## config.mk

```make
export PLATFORM = ihp-sg13g2
export DESIGN_NAME = instr_fetch
export DESIGN_NICKNAME = d
export VERILOG_FILES = /design/src/rtl/mips_pkg.sv /design/src/rtl/pc_next.sv /design/src/rtl/instr_fetch.sv
export SDC_FILE = /design/constraint.sdc
export NUM_CORES = 1
export LEC_CHECK = 0
export BUFFER_PORTS_ARGS = -buffer_cell sg13g2_buf_2
export CELL_PAD_IN_SITES_DETAIL_PLACEMENT = 1
export CELL_PAD_IN_SITES_GLOBAL_PLACEMENT = 2
export CORE_MARGIN = 20
export CORE_UTILIZATION = 31
export DETAILED_ROUTE_END_ITERATION = 10
export PLACE_DENSITY = 0.78
export SLEW_MARGIN = 20
export SYNTH_ARGS = -nofsm -noshare
export SYNTH_HDL_FRONTEND = slang
export SYNTH_SLANG_ARGS = --single-unit
export TNS_END_PERCENT = 50
```

## constraint.sdc

```tcl
create_clock -name clk -period 2.4 [get_ports clk]
set_input_delay 0.36 -clock clk [delete_from_list [all_inputs] [get_ports clk]]
set_output_delay 0.36 -clock clk [all_outputs]
set_load 0.005 [all_outputs]
```

## src/rtl/mips_pkg.sv

```systemverilog
// Shared definitions for the MIPS front end: the fetch FSM encoding,
// the instruction field positions and the default reset PC.
package mips_pkg;

  typedef enum logic {
    FETCH = 1'b0,
    EXEC  = 1'b1
  } fetch_state_t;

  localparam logic [31:0] RESET_PC_DEFAULT = 32'h0000_0000;

  // Instruction field positions
  localparam int OP_MSB     = 31;
  localparam int OP_LSB     = 26;
  localparam int JIDX_MSB   = 25;
  localparam int IMM_MSB    = 15;
  localparam int INSTR_W    = 32;

  // Sign-extended 16-bit immediate, scaled to a byte offset
  function automatic logic [31:0] branch_offset(input logic [15:0] imm);
    return {{14{imm[15]}}, imm, 2'b00};
  endfunction

endpackage

```

## src/rtl/pc_next.sv

```systemverilog
// Next-PC select: jump target, taken-branch target or the sequential PC.
// Only the low 26 instruction bits matter here, so only those are passed in.
module pc_next
  import mips_pkg::*;
(
  input  logic [31:0]       i_pcplus4,
  input  logic [JIDX_MSB:0] i_instr,
  input  logic              i_pcsrc,
  input  logic              i_jump,
  output logic [31:0]       o_next_pc
);

  logic [31:0] w_jump_target;
  logic [31:0] w_branch_target;

  assign w_jump_target   = {i_pcplus4[31:28], i_instr[JIDX_MSB:0], 2'b00};
  assign w_branch_target = i_pcplus4 + branch_offset(i_instr[IMM_MSB:0]);

  // Jump is checked first so it wins when both controls are high
  always_comb begin
    o_next_pc = i_pcplus4;
    if (i_jump) begin
      o_next_pc = w_jump_target;
    end else if (i_pcsrc) begin
      o_next_pc = w_branch_target;
    end
  end

endmodule

```

## src/rtl/instr_fetch.sv

```systemverilog
// Two-state instruction fetch unit: requests the word at pc, holds it for
// the datapath until advance, then loads the next PC and counts retirement.
module instr_fetch
  import mips_pkg::*;
#(
  parameter logic [31:0] RESET_PC                        = RESET_PC_DEFAULT,
  parameter int          BRANCH_JUMP_BOTH_HIGH_JUMP_WINS = 1
) (
  input  logic        clk,
  input  logic        reset,
  output logic        imem_req,
  output logic [31:0] imem_addr,
  input  logic        imem_ack,
  input  logic [31:0] imem_rdata,
  output logic [31:0] instr,
  output logic        instr_valid,
  input  logic        advance,
  input  logic        pcsrc,
  input  logic        jump,
  output logic [31:0] pc,
  output logic [31:0] pcplus4,
  output logic [31:0] retired
);

  fetch_state_t r_state;
  fetch_state_t w_state_next;
  logic [31:0]  r_pc;
  logic [31:0]  r_instr;
  logic [31:0]  r_retired;
  logic [31:0]  w_pc_next;
  logic [31:0]  w_instr_next;
  logic [31:0]  w_retired_next;
  logic [31:0]  w_pcplus4;
  logic [31:0]  w_target_pc;

  assign w_pcplus4 = r_pc + 32'd4;

  pc_next u_pc_next (
    .i_pcplus4 (w_pcplus4),
    .i_instr   (r_instr[JIDX_MSB:0]),
    .i_pcsrc   (pcsrc),
    .i_jump    (jump),
    .o_next_pc (w_target_pc)
  );

  always_ff @(posedge clk) begin
    if (reset) begin
      r_state   <= FETCH;
      r_pc      <= RESET_PC;
      r_instr   <= '0;
      r_retired <= '0;
    end else begin
      r_state   <= w_state_next;
      r_pc      <= w_pc_next;
      r_instr   <= w_instr_next;
      r_retired <= w_retired_next;
    end
  end

  // Ack is only looked at in FETCH; advance/pcsrc/jump only in EXEC
  always_comb begin
    w_state_next   = r_state;
    w_pc_next      = r_pc;
    w_instr_next   = r_instr;
    w_retired_next = r_retired;
    imem_req       = 1'b0;
    instr_valid    = 1'b0;
    case (r_state)
      FETCH: begin
        imem_req = 1'b1;
        if (imem_ack) begin
          w_instr_next = imem_rdata;
          w_state_next = EXEC;
        end
      end
      EXEC: begin
        instr_valid = 1'b1;
        if (advance) begin
          w_pc_next      = w_target_pc;
          w_retired_next = r_retired + 32'd1;
          w_state_next   = FETCH;
        end
      end
      default: w_state_next = FETCH;
    endcase
  end

  assign imem_addr = r_pc;
  assign pc        = r_pc;
  assign pcplus4   = w_pcplus4;
  assign instr     = r_instr;
  assign retired   = r_retired;

  // With jump priority disabled, a simultaneous branch and jump is illegal
  generate
    if (BRANCH_JUMP_BOTH_HIGH_JUMP_WINS == 0) begin : g_both_illegal
      always_ff @(posedge clk) begin
        if (!reset && r_state == EXEC && advance) begin
          assert (!(pcsrc && jump));
        end
      end
    end
  endgenerate

endmodule

```

* Yosys cells after proc, flatten, opt, wreduce, memory -nomap -nowiden *
Index checks and enable logic that the tools add are counted.

word-level totals
  bits of input ports = 38
  logic and storage cells = 17
  register bits after elaboration = 97

operators by class
  reduce and logical (&&, ||, !) cells = 2
  multiplexer cells = 7
  bitwise logic cells = 1
  $add $sub $neg = 3

operators by type and width
  cell                                                              count
  32-bit two-way mux                                                2
  32-bit by 1-bit adder with 32-bit output (second input constant)  1
  32-bit by 3-bit adder with 32-bit output (second input constant)  1
  32-bit adder                                                      1
  1-bit two-way mux                                                 4
  2-bit AND reduction                                               2
  1-bit case mux with 2 select lines                                1
  1-bit inverter                                                    1

* Longest topological paths before layout *
Gate-level depths: netlist of run 1.

  depth after elaboration = 4
  depth in mapped cells = 20

* Hierarchy *
Synthesis of run 1 repeated with hierarchy kept, for this count alone.

unflattened totals
  cell total of the unflattened synthesis = 994
  area, all modules = 13,260.4 um^2

modules (own cells, without submodules)
  module       cells an instance  instances  area each (um^2)  sequential area each (um^2)
  instr_fetch  566                1          8,997.6           4,751.9
  pc_next      428                1          4,262.8           0.0

* Worst setup path before layout of run 1 *
No wires, ideal clock.

  path kind = input-to-reg
  from = input port advance
  to = register r_retired[31], in the netlist retired[31]
  arrival = 2,487 ps
  required time = 2,280 ps
  slack = -207 ps
  setup time = 120 ps
  path buffers = 2
  stages = 15
  cell sequence = and4_1 buf_4 and4_2 nand4_1 nor3_2 and4_2 and4_1 buf_8 and4_1 nand3_1 nor3_2 and4_2 nand3_1 xor2_1 nor2_2

on the way
  word-level cells in the longest chain between the ends = 1

ends and longest elaborated chain
  what                                  line               RTL
  from (decl)                           instr_fetch.sv:17  input logic advance,
  2-bit AND reduction (no source line)  n/a
  to (signal assigned)                  instr_fetch.sv:56  r_retired <= w_retired_next;
  to (decl)                             instr_fetch.sv:29  logic [31:0] r_retired;

No other way between the ends.
A chain may end at the register's enable or synchronous reset.

* Worst setup path in the final report of run 1 *
  from = register r_pc[4], in the netlist imem_addr[4]
  to = register r_pc[15], in the netlist imem_addr[15]

on the way
  word-level cells in the longest chain between the ends = 4

ends and longest elaborated chain
  what                                        line               RTL
  from (decl)                                 instr_fetch.sv:27  logic [31:0] r_pc;
  from (signal assigned)                      instr_fetch.sv:54  r_pc <= w_pc_next;
  32-bit by 3-bit adder with 32-bit output *  instr_fetch.sv:36  assign w_pcplus4 = r_pc + 32'd4;
  32-bit adder                                pc_next.sv:17      assign w_branch_target = i_pcplus4 + branch_offset(i_instr[IMM_MSB:0]);
  32-bit two-way mux *                        pc_next.sv:24      end else if (i_pcsrc) begin
  32-bit two-way mux *                        pc_next.sv:22      if (i_jump) begin

Mark *: on every way between the ends. The rest lies on a longest branch, timed or not.

==> results of run 1 <==
==> worst reg2reg max path: cells and delay by family, from the launching register on <==
kind / cells / stage delay, ps
DFF: 1 / 210
and+or+nand+nor: 2 / 180
buffers and inverters: 3 / 390
AOI/OAI and AO/OA: 10 / 1610
==> layer usage <==
| layer | routed length [um] | share of wire, % | vias to the layer above | track usage [%] |
|---|---|---|---|---|
| Metal5 | 0 | 0 | - | 0 |
| Metal4 | 711 | 1.8 | 0 | 0.135 |
| Metal3 | 18400 | 45 | 92 | 14.1 |
| Metal2 | 21400 | 53 | 3612 | 21.2 |
| Metal1 | - | - | 4220 | - |
==> layout make-up <==
| type | count | area [sq um] |
|---|---|---|
| Inverter | 48 | 267 |
| Clock buffer | 17 | 749 |
| Clock inverter | 1 | 5.44 |
| Tie cell | 101 | 733 |
| Sequential cell | 95 | 4660 |
| Timing Repair Buffer | 428 | 3640 |
| Multi-Input combinational cell | 745 | 7540 |
| Fill cell | 3205 | 24800 |
==> logic make-up after synthesis <==
group           synth area share (%)
xor+xnor                        8.09
simple gates                    26.9
buf+inv                         10.2
compound gates                  17.1
mux                             2.98
other cells                    0.108
flops                           34.6
==> sequential cells by signal, summed over array words and instances, names as in the netlist <==
signal,flops
imem_addr,30
instr,32
r_state,1
retired,32
==> worst max-delay path by stage <==
stage,endpoint,slack (ps),cells after the start
floorplan,retired[31],-60,15
global placement,imem_addr[15],-80,15
detailed placement,imem_addr[30],-140,14
CTS,imem_addr[28],-110,17
global route,imem_addr[23],-290,16
finish,imem_addr[15],-100,15
==> cell usage in the layout (no fill, tap or decap), types with 8 or more instances in the layout <==
| cell type | n |
|---|---|
| nand4_1 | 18 |
| nor3_2 | 9 |
| buf_1 | 205 |
| buf_2 | 211 |
| nor2_1 | 91 |
| tiehi | 95 |
| buf_16 | 16 |
| nand2_1 | 134 |
| a21o_1 | 8 |
| o21ai_1 | 90 |
| buf_8 | 8 |
| a22oi_1 | 23 |
| xor2_1 | 27 |
| nand3_1 | 31 |
| and2_1 | 24 |
| xnor2_1 | 48 |
| nand2b_1 | 13 |
| or2_1 | 8 |
| mux2_1 | 19 |
| inv_1 | 48 |
| a221oi_1 | 20 |
| nor3_1 | 19 |
| and3_1 | 8 |
| a21oi_1 | 86 |
| dfrbpq_1 | 92 |
==> power by group through the flow <==
stage / clock [mW] / combinational (mW) / sequential [mW]
3_3_place_gp: 0 / 0.410 / 2.25
5_1_grt: 1.62 / 0.476 / 2.24
2_1_floorplan: 0 / 0.240 / 2.24
4_1_cts: 1.57 / 0.419 / 2.23
3_5_place_dp: 0 / 0.414 / 2.25
6_report: 1.53 / 0.421 / 2.24
==> per-stage QoR <==
step | hold WS (ps) | std cells | total power [mW]
6_report | 230 | 1435 | 4.19
3_5_place_dp | 293 | 1383 | 2.67
4_1_cts | 201 | 1423 | 4.22
2_1_floorplan | 285 | 1119 | 2.48
5_1_grt | 193 | 1435 | 4.34
3_3_place_gp | 286 | 1383 | 2.66
==> repair_timing <==
item                                    CTS  global route
pin swaps                                27            38
gates resized for setup                  23            35
setup buffers                            23            14
hold buffers                              0             0
endpoints found under the setup margin   23            35
==> reports/metrics.yaml, run 1 <==
outcome:
  status: "complete, but fails checks"
  violations: "fanout limit, setup timing"
finish:
  syn2layout_area_growth_pct: 30.8
  final_area_sq_mm: 0.0176
  layout-drive-gt1-share_pct: 20.1
  nNetsFinal: 1474
  final_core_util_pct: 41.5
  num_antenna_cells: 0
global_routing:
  grt_pass1_vias: 8630
  overflow: 0
  antenna_found_initial: 0
  grt_max_degree: 17
  grt_pass1_wl_mm: 61.6
  grtUsageTotal_pct: 8.65
logic_synthesis:
  synth_top_cell_by_area: "dfrbpq_1"
  yosys_warnings: 1
  syn_avg_cell_area_sq_um: 13.2
  postSynthCellCount: 1020
  ys.flop_type: "dfrbpq_1"
  netlist_area_sq_mm: 0.0135
  yosysMostFrequentCell: "nand2_1"
  synth_cell_types: 39
  synth_top_area_share_pct: 34.6
  synth_commonest_cells: "nand2_1 (140), buf_1 (107), nor2_1 (96)"
  ys_seq_area_share_pct: 34.6
  synthTopCellsByArea: "dfrbpq_1 (35%), nand2_1 (7.6%), a21oi_1 (6.2%), o21ai_1 (6.1%), buf_1 (5.8%)"
  synth-seq-cells: 95
sta:
  worst_pin_slew_ps: 523
  drv_slew: 0
  fin_ws_ps: -99.1
  period_share_pct: 104
  timing.fmax_mhz: 400
  slew_headroom_pct: 79.2
  clock_skew_ps: 4.67
  fin_crit_ps: 2500
  drv_fanout: 1
  finalSetupTns_ps: -1030
  setup-violations-final: 16
  rsz0062_at_grt: "true"
  hold_viol_final: 0
routing:
  wl_mm: 40.5
  drtPass1Iterations: 4
  vias: 7924
  ant_nets: 0
  drc: 0
  viasPerCell: 5.52
  wl_per_cell_um: 28.3
  drt_iter0_markers: 329
floorplan:
  start_util_pct: 31.7
  dieArea_sq_mm: 0.0617
  std_cell_rows: 54
  tapCellCount: 0
  boundaryPins: 200
  core_sq_mm: 0.0424
  die_w_um: 248
  dieHeight_um: 248
power_and_ir_drop:
  peakVddDrop_v: 0.00897
  power_density_mw_per_mm2: 238
  p_switching_uw: 823
  p_sw_share_pct: 19.7
  pwr-share-seq_pct: 53.4
  p_clk_share_pct: 36.5
  leakage_nw: 1490
  p_int_mw: 3.36
  p_comb_share_pct: 10.1
setup_path:
  critPathArrivalTime_ps: 2670
  r2r_slack_ps: -100
  critPathCaptureType: "register"
  r2r-start: "imem_addr[4]"
  crit_type: "register to register"
  critPathMaxStageDelay_ps: 250
  crit_buf_inv: 3
  cp-start-kind: "register"
  r2r_cells: 15
  crit_required_ps: 2570
  critPathTopFamily: "compound AO/OA/AOI/OAI gates"
  cp_max_fo: 5
  r2r_end: "imem_addr[15]"
  crit_top_cell: "a221oi_1"
  crit_chain: "buf_8 > a221oi_1 > a21o_1 > nand4_1 > a221oi_1 > buf_2 > o21ai_1 > a221oi_1 > a21o_1 > o21ai_1 > a221oi_1 > buf_2 > nor3_2 > a221oi_1 > a221oi_1"
  crit_path_top_delay_cell: "a221oi_1"
  critPathLaunch: "imem_addr[4]"
clocking:
  insertion_delay_ps: 300
  clockBufferDepth: 2
  cts_root_buf: "buf_8"
  ctsHtreeMaxLevel: 4
  numClockSinks: 95
  clk_pin_slew_worst_paths_ps: 30
  cts_tree: "done"
  cts_buffers: 17
placed_design:
  postPlaceCellArea_sq_mm: 0.0163
  dpl.hpwl_mm: 32.8
  gp_congestion: 0.551
  io_buffers: 193
  place_ws_ps: -145
worst_hold_path:
  hold_path_depth: 3
  hold_path_class: "primary input to register"
  hold_start: "imem_rdata[28]"
  hold_end: "instr[28]"
run:
  max-cap-violations: 0
Power figures use the tool's default switching activity.
==> inputs of run 2 (changes only) <==
--- a/config.mk
+++ b/config.mk
@@ -11,7 +11,7 @@
 export CORE_MARGIN = 20
 export CORE_UTILIZATION = 31
 export DETAILED_ROUTE_END_ITERATION = 10
-export PLACE_DENSITY = 0.78
+export PLACE_DENSITY = 0.83
 export SLEW_MARGIN = 20
 export SYNTH_ARGS = -nofsm -noshare
 export SYNTH_HDL_FRONTEND = slang
==> run 2 against run 1 <==
The flow still finishes with violations (fanout limit, setup timing). Sequential share of layout area decreased by 0.40 points. Count of clock-buffer cells in the layout did not move. Clock power hardly changed. Power is 0.14% lower. Sequential cell count is the same. Global-route usage is 0.11 points lower. Combinational power hardly changed. Sequential power about the same. Final cell count increased by 1.3%. Final area grew 1.6%. First-iteration DRC count rose by 44%. Wire length up 0.31%. Critical endpoint is now imem_addr[25]. Largest cell class unchanged. Highest routed layer unchanged.
==> reports/metrics.yaml, run 2 (synthesis results as in run 1) <==
finish:
  layout-drive-gt1-share_pct: 20.4  # +0.36 points
  final_area_sq_mm: 0.0179  # +1.6%
  final_cells: 1454  # +1.3%
  num_antenna_cells: 0  # unchanged
  syn2layout_area_growth_pct: 32.9
  final_core_util_pct: 42.1  # +0.67 points
  nNetsFinal: 1493  # +1.3%
  final_cell_mix: "buf_2 (218), buf_1 (212), nand2_1 (136)"
  final_common_cell: "buf_2"
  fillCellCount: 3228  # +0.72%
global_routing:
  busiest_layer: "Metal2"
  antenna_found_initial: 0  # unchanged
  metal2_usage_pct: 21.4  # +0.27 points
  overflow: 0  # unchanged
  grt_use_metal3_pct: 13.6  # -0.50 points
  grt_max_degree: 17  # unchanged
  grtUsageTotal_pct: 8.54  # -0.11 points
  grt_pass1_vias: 8418  # -2.5%
  grt_util_metal4_pct: 0  # -0.13 points
  grt_pass1_wl_mm: 60.7  # -1.4%
sta:
  worst_pin_slew_ps: 363  # -160 ps
  clock_skew_ps: 5.15  # +0.481 ps
  timing.fmax_mhz: 390  # -2.5%
  finalSetupTns_ps: -2410  # -1380 ps
  period_share_pct: 107  # +2.7 points
  slew_headroom_pct: 85.5  # +6.4 points
  drv_fanout: 1  # unchanged
  setup-violations-final: 23  # +7
  fin_crit_ps: 2560  # +64.1 ps
  drv_slew: 0  # unchanged
  hold_viol_final: 0  # unchanged
  rsz0062_at_grt: "true"
  fin_ws_ps: -163  # -64.1 ps
  hold_ws_ps: 229  # -0.247 ps
clocking:
  clk_pin_slew_worst_paths_ps: 30  # about the same
  clockBufferDepth: 2  # unchanged
  ctsHtreeMaxLevel: 4  # unchanged
  cts_root_buf: "buf_8"
  hold_buffers: 0  # unchanged
  insertion_delay_ps: 300  # about the same
  numClockSinks: 95  # unchanged
  cts_buffers: 17  # unchanged
  cts_tree: "done"
power_and_ir_drop:
  power_density_mw_per_mm2: 234  # -1.7%
  total_power_mw: 4.18  # -0.14%
  leakage_nw: 1470  # -1.4%
  peakVddDrop_v: 0.00405  # -55%
placed_design:
  dpl.cell_count: 1387  # +0.29%
  dpl.hpwl_mm: 32.7  # -0.20%
  io_buffers: 193  # unchanged
  place_ws_ps: -159  # -14.4 ps
  gp_congestion: 0.554  # +0.42%
  postPlaceCellArea_sq_mm: 0.0164  # +0.67%
routing:
  drt_iter0_markers: 475  # +44%
  wl_per_cell_um: 28.0  # -1.0%
  wl_mm: 40.7  # +0.31%
  vias: 8138  # +2.7%
  ant_nets: 0  # unchanged
  drtPass1Iterations: 5  # +1
  drc: 0  # unchanged
  viasPerCell: 5.60  # +1.4%
setup_path:
  crit_path_top_delay_cell: "dfrbpq_2"
  critPathArrivalTime_ps: 2730  # +60 ps
  crit_chain: "buf_8 > nand4_1 > buf_8 > buf_8 > nor3_2 > buf_2 > nand2_2 > a21oi_2 > o21ai_1 > a221oi_1 > or4_1 > a22oi_1 > buf_8 > and4_1 > o21ai_1 > xor2_1 > mux2_1 > a21oi_2"
  crit_required_ps: 2570  # about the same
  crit_type: "register to register"
  critPathCaptureType: "register"
  cp-start-kind: "register"
  r2r-start: "imem_addr[2]"
  crit_top_cell: "buf_8"
  r2r_cells: 18  # +3
  r2r_slack_ps: -160  # -60 ps
  crit_buf_inv: 5  # +2
  r2r_end: "imem_addr[25]"
  cp_max_fo: 8  # +3
  critPathMaxStageDelay_ps: 200  # -50 ps
  critPathTopFamily: "compound AO/OA/AOI/OAI gates"
worst_hold_path:
  hold_path_class: "primary input to register"
  hold_start: "imem_rdata[9]"
  hold_path_depth: 3  # unchanged
  hold_end: "instr[9]"
floorplan:
  boundaryPins: 200  # unchanged
  start_util_pct: 31.7  # unchanged
  tapCellCount: 0  # unchanged
  dieArea_sq_mm: 0.0617  # unchanged
  core_sq_mm: 0.0424  # unchanged
  die_w_um: 248  # unchanged
  std_cell_rows: 54  # unchanged
  dieHeight_um: 248  # unchanged
run:
  max-cap-violations: 0  # unchanged
outcome:
  status: "complete, but fails checks"
  violations: "fanout limit, setup timing"
-- run 2: cell types whose count changed in the layout (fill, tap and decap cells not counted), sizes merged --
cell  change
buf      +19
-- run 2: tightest hold or removal path, delay by kind of cell --
kind                   cells  cell delay, ps
AO/OA/AOI/OAI              1              50
AND/OR/NAND/NOR            1              30
buffers and inverters      1              60
-- run 2: layout make-up --
cell class	instances	area [sq um]	share of cell area, %
Multi-Input combinational cell	745	7540	42.1
Clock inverter	1	5.44	0.0304
Timing Repair Buffer	447	3920	22.0
Sequential cell	95	4660	26.1
Inverter	48	267	1.49
Tie cell	101	733	4.10
Clock buffer	17	749	4.19
-- run 2: how the worst max path moves through the flow --
stage                          endpoint  depth (start not counted)  slack (ps)         start
after detailed placement  imem_addr[30]                         18        -160  imem_addr[2]
after CTS                   pcplus4[27]                         13        -190  imem_addr[2]
after global routing      imem_addr[25]                         18        -360  imem_addr[2]
final                     imem_addr[25]                         18        -160  imem_addr[2]
after global placement    imem_addr[25]                         15        -120  imem_addr[2]
after floorplan             retired[31]                         15         -60       advance
-- run 2: per-layer routing --
metal	share of wire, %	wire, um	vias up
Metal3	44	18000	128
Metal4	2.0	813	0
Metal5	0	0	-
Metal1	-	-	4277
Metal2	54	21900	3733
-- run 2: timing repair --
| item | 4_1_cts | 5_1_grt |
|---|---|---|
| endpoints found under the setup margin | 28 | 34 |
| pin swaps | 26 | 43 |
| resized for setup | 28 | 28 |
| setup buffers | 33 | 17 |
-- run 2: power breakdown --
| part | internal [mW] | total [mW] | switching (mW) |
|---|---|---|---|
| Sequential | 2.20 | 2.23 | 0.0335 |
| Clock | 0.999 | 1.52 | 0.522 |
| Combinational | 0.161 | 0.423 | 0.261 |
| Total | 3.36 | 4.18 | 0.817 |
==> inputs of run 3 (changes only) <==
--- a/config.mk
+++ b/config.mk
@@ -9,11 +9,13 @@
 export CELL_PAD_IN_SITES_DETAIL_PLACEMENT = 1
 export CELL_PAD_IN_SITES_GLOBAL_PLACEMENT = 2
 export CORE_MARGIN = 20
-export CORE_UTILIZATION = 31
+export CORE_UTILIZATION = 30
 export DETAILED_ROUTE_END_ITERATION = 10
-export PLACE_DENSITY = 0.83
+export MAX_ROUTING_LAYER = Metal4
+export PLACE_DENSITY_LB_ADDON = 0.1
 export SLEW_MARGIN = 20
 export SYNTH_ARGS = -nofsm -noshare
 export SYNTH_HDL_FRONTEND = slang
+export SYNTH_HIERARCHICAL = 1
 export SYNTH_SLANG_ARGS = --single-unit
 export TNS_END_PERCENT = 50
==> run 3 against run 2 <==
The run still ends with fanout limit, setup timing unresolved. Critical path depth rose by 1. Clock power rose by 5%. Wire length rose by 3.2%. Maximum frequency fell by 2.6%. Hold slack got worse by 4.5 ps. First-iteration DRC count fell by 36%. Final area fell by 1.9%. Synthesized cell count fell by 2.5%. Die area rose by 1.6%. Global-route usage rose by 3.5 points. Worst setup slack got worse by 69 ps. Critical path type unchanged. Critical endpoint is now imem_addr[19]. Largest power group unchanged. Highest routed layer unchanged.
==> reports/metrics.yaml, run 3 <==
placed_design:
  dpl.hpwl_mm: 34.4  # +5.2%
  dpl.cell_count: 1361  # -1.9%
  gp_congestion: 0.670  # +21%
  io_buffers: 199  # +3.1%
  place_ws_ps: -271  # -112 ps
floorplan:
  die_w_um: 250  # +0.78%
  start_util_pct: 31.0  # -0.74 points
  dieHeight_um: 250  # +0.78%
  core_sq_mm: 0.0428  # +0.92%
  tapCellCount: 0  # unchanged
  boundaryPins: 200  # unchanged
  std_cell_rows: 54  # unchanged
  dieArea_sq_mm: 0.0626  # +1.6%
finish:
  fillCellCount: 3214  # -0.43%
  nNetsFinal: 1453  # -2.7%
  final_cells: 1428  # -1.8%
  syn2layout_area_growth_pct: 32.3
  final_common_cell: "buf_2"
  num_antenna_cells: 0  # unchanged
  final_cell_mix: "buf_2 (222), buf_1 (193), nand2_1 (183)"
  seq_area_sq_mm: 0.00476  # +2.1%
  multi_input_area_sq_mm: 0.00749  # -0.65%
  layout-drive-gt1-share_pct: 21.6  # +1.1 points
routing:
  vias: 7782  # -4.4%
  drtPass1Iterations: 4  # -1
  wl_per_cell_um: 29.4  # +5.1%
  drc: 0  # unchanged
  ant_nets: 0  # unchanged
  drt_iter0_markers: 304  # -36%
  viasPerCell: 5.45  # -2.6%
  wl_mm: 42.0  # +3.2%
logic_synthesis:
  synth_top_area_share_pct: 35.8  # +1.2 points
  synth-seq-cells: 97  # +2.1%
  synth_top_cell_by_area: "dfrbpq_1"
  synthXorXnorAreaFrac_pct: 7.66  # -0.43 points
  netlist_area_sq_mm: 0.0133  # -1.4%
  syn_avg_cell_area_sq_um: 13.3  # +1.1%
  synth_cell_types: 41  # +5.1%
  synth_compound_area_share_pct: 14.1  # -3.1 points
  synthTopCellsByArea: "dfrbpq_1 (36%), nand2_1 (10%), a21oi_1 (7.0%), xnor2_1 (5.0%), buf_1 (4.9%)"
  postSynthCellCount: 994  # -2.5%
  ys.flop_type: "dfrbpq_1"
  muxShareOfSynthArea_pct: 2.93  # -0.053 points
  ys_seq_area_share_pct: 35.8  # +1.2 points
  synth_commonest_cells: "nand2_1 (188), a21oi_1 (102), dfrbpq_1 (97)"
  synth_comb_area_leader: "simple AND/OR/NAND/NOR gates"
  synth-simple-area-share_pct: 30.1  # +3.2 points
  yosys_warnings: 4  # +3
  yosysMostFrequentCell: "nand2_1"
clocking:
  clk_pin_slew_worst_paths_ps: 30  # about the same
  cts_buffers: 17  # unchanged
  cts_root_buf: "buf_8"
  cts_tree: "done"
  numClockSinks: 97  # +2.1%
  insertion_delay_ps: 310  # about the same
  ctsHtreeMaxLevel: 4  # unchanged
  clockBufferDepth: 2  # unchanged
power_and_ir_drop:
  power_density_mw_per_mm2: 241  # +2.9%
  leakage_nw: 1530  # +4.2%
  peakVddDrop_v: 0.00297  # -27%
sta:
  drv_slew: 0  # unchanged
  setup-violations-final: 15  # -35%
  fin_crit_ps: 2630  # +69.4 ps
  fin_ws_ps: -233  # -69.4 ps
  period_share_pct: 110  # +2.9 points
  slew_headroom_pct: 84.8  # -0.69 points
  clock_skew_ps: 12.6  # +7.45 ps
  hold_viol_final: 0  # unchanged
  worst_pin_slew_ps: 380  # +17.3 ps
  drv_fanout: 1  # unchanged
  rsz0062_at_grt: "true"
  timing.fmax_mhz: 380  # -2.6%
setup_path:
  cp_max_fo: 5  # -3
  crit_top_cell: "nand4_1"
  cp-start-kind: "register"
  crit_required_ps: 2570  # about the same
  crit_path_top_delay_cell: "nand4_1"
  critPathTopFamily: "simple AND/OR/NAND/NOR gates"
  critPathArrivalTime_ps: 2800  # +70 ps
  critPathCaptureType: "register"
  crit_type: "register to register"
  crit_buf_inv: 5  # unchanged
  crit_chain: "nand4_1 > buf_4 > buf_8 > nor4_2 > buf_8 > buf_1 > xor2_1 > buf_1 > and2_1 > o21ai_1 > nand4_1 > a22oi_1 > or2_1 > nand4_1 > mux2_1 > or3_1 > nand3_1 > nand2_1 > a21oi_1"
  critPathMaxStageDelay_ps: 230  # +30 ps
global_routing:
  grt_pass1_wl_mm: 61.9  # +2.1%
  grt_pass1_vias: 8594  # +2.1%
  grtUsageTotal_pct: 12.1  # +3.5 points
  antenna_found_initial: 0  # unchanged
  overflow: 0  # unchanged
  grt_max_degree: 17  # unchanged
worst_hold_path:
  hold_path_class: "primary input to register"
outcome:
  violations: "fanout limit, setup timing"
  status: "complete, but fails checks"
run:
  max-cap-violations: 0  # unchanged
==> run 3: changes by cell type in the layout (fill, tap and decap cells not counted), sizes merged, moves of 6 or more <==
cell / before / now
nor4: 11 / 19
nand3: 31 / 41
tielo: 6 / 0
nand4: 18 / 24
nand2: 141 / 189
a221oi: 20 / 8
or3: 3 / 9
o21ai: 90 / 47
nor3: 28 / 17
a21oi: 92 / 105
buf: 464 / 440
nor2: 98 / 90
==> run 3: worst paths after layout <==
check,startpoint,cells past startpoint,slack (ps),to
max,imem_addr[4],19,-230,imem_addr[19]
min,imem_rdata[5],3,220,instr[5]
max reg2reg,imem_addr[4],19,-230,imem_addr[19]
min reg2reg,instr[30],2,300,instr[30]
==> run 3: worst reg2reg max path, stage by stage (launching register included) <==
cell and delay (ps):
dfrbpq_2 190, nand4_1 110, buf_4 120, buf_8 80, nor4_2 120, buf_8 120
buf_1 70, xor2_1 140, buf_1 110, and2_1 90, o21ai_1 130, nand4_1 150
a22oi_1 180, or2_1 160, nand4_1 230, mux2_1 190, or3_1 130, nand3_1 40
nand2_1 50, a21oi_1 80
==> run 3: kinds of logic after synthesis <==
logic type                Yosys count
AOI/OAI and AO/OA                 192
xor gates and xnor gates           70
buffers and inverters             151
DFF                                97
muxes                              21
other                               1
and+or+nand+nor                   462
==> run 3: layer usage <==
layer   vias to the layer above  GRT usage, %  wire length, um
Metal1                     4166             -                -
Metal2                     3560          20.0            21500
Metal3                       56          15.3            20000
Metal4                        0             0              497
Metal5                        -             -                0
==> run 3: repair_timing <==
item / 4_1_cts / 5_1_grt
hold buffers: 0 / 0
pin swaps: 27 / 36
setup buffers: 11 / 30
setup endpoints to repair: 18 / 23
resized for setup: 13 / 37
==> run 3: layout make-up <==
type | count | area share (%)
multi-input combinational | 745 | 42.7
sequential | 97 | 27.1
timing repair buffer | 423 | 20.4
clock buffer | 17 | 4.27
tie | 97 | 4.01
inverter | 34 | 1.07
clock inverter | 15 | 0.465
==> run 3: power breakdown <==
| part | internal, mW | switching, mW | total [mW] |
|---|---|---|---|
| registers | 2.24 | 0.0332 | 2.27 |
| clock network | 1.02 | 0.567 | 1.59 |
| logic | 0.138 | 0.228 | 0.366 |
| total | 3.39 | 0.828 | 4.22 |
==> run 3: per-stage QoR <==
| stage | total power, mW | hold slack, ps | setup TNS [ps] | util (%) | cell area, sq um |
|---|---|---|---|---|---|
| floorplan | 2.49 | 285 | 0 | - | 14000 |
| global placement | 2.65 | 286 | -996 | 37.9 | 16200 |
| detailed placement | 2.65 | 293 | -1440 | 37.9 | 16200 |
| finish | 4.22 | 225 | -2380 | 41.0 | 17500 |
| global route | 4.38 | 181 | -7260 | 41.0 | 17500 |
| CTS | 4.26 | 194 | -1980 | 40.2 | 17200 |
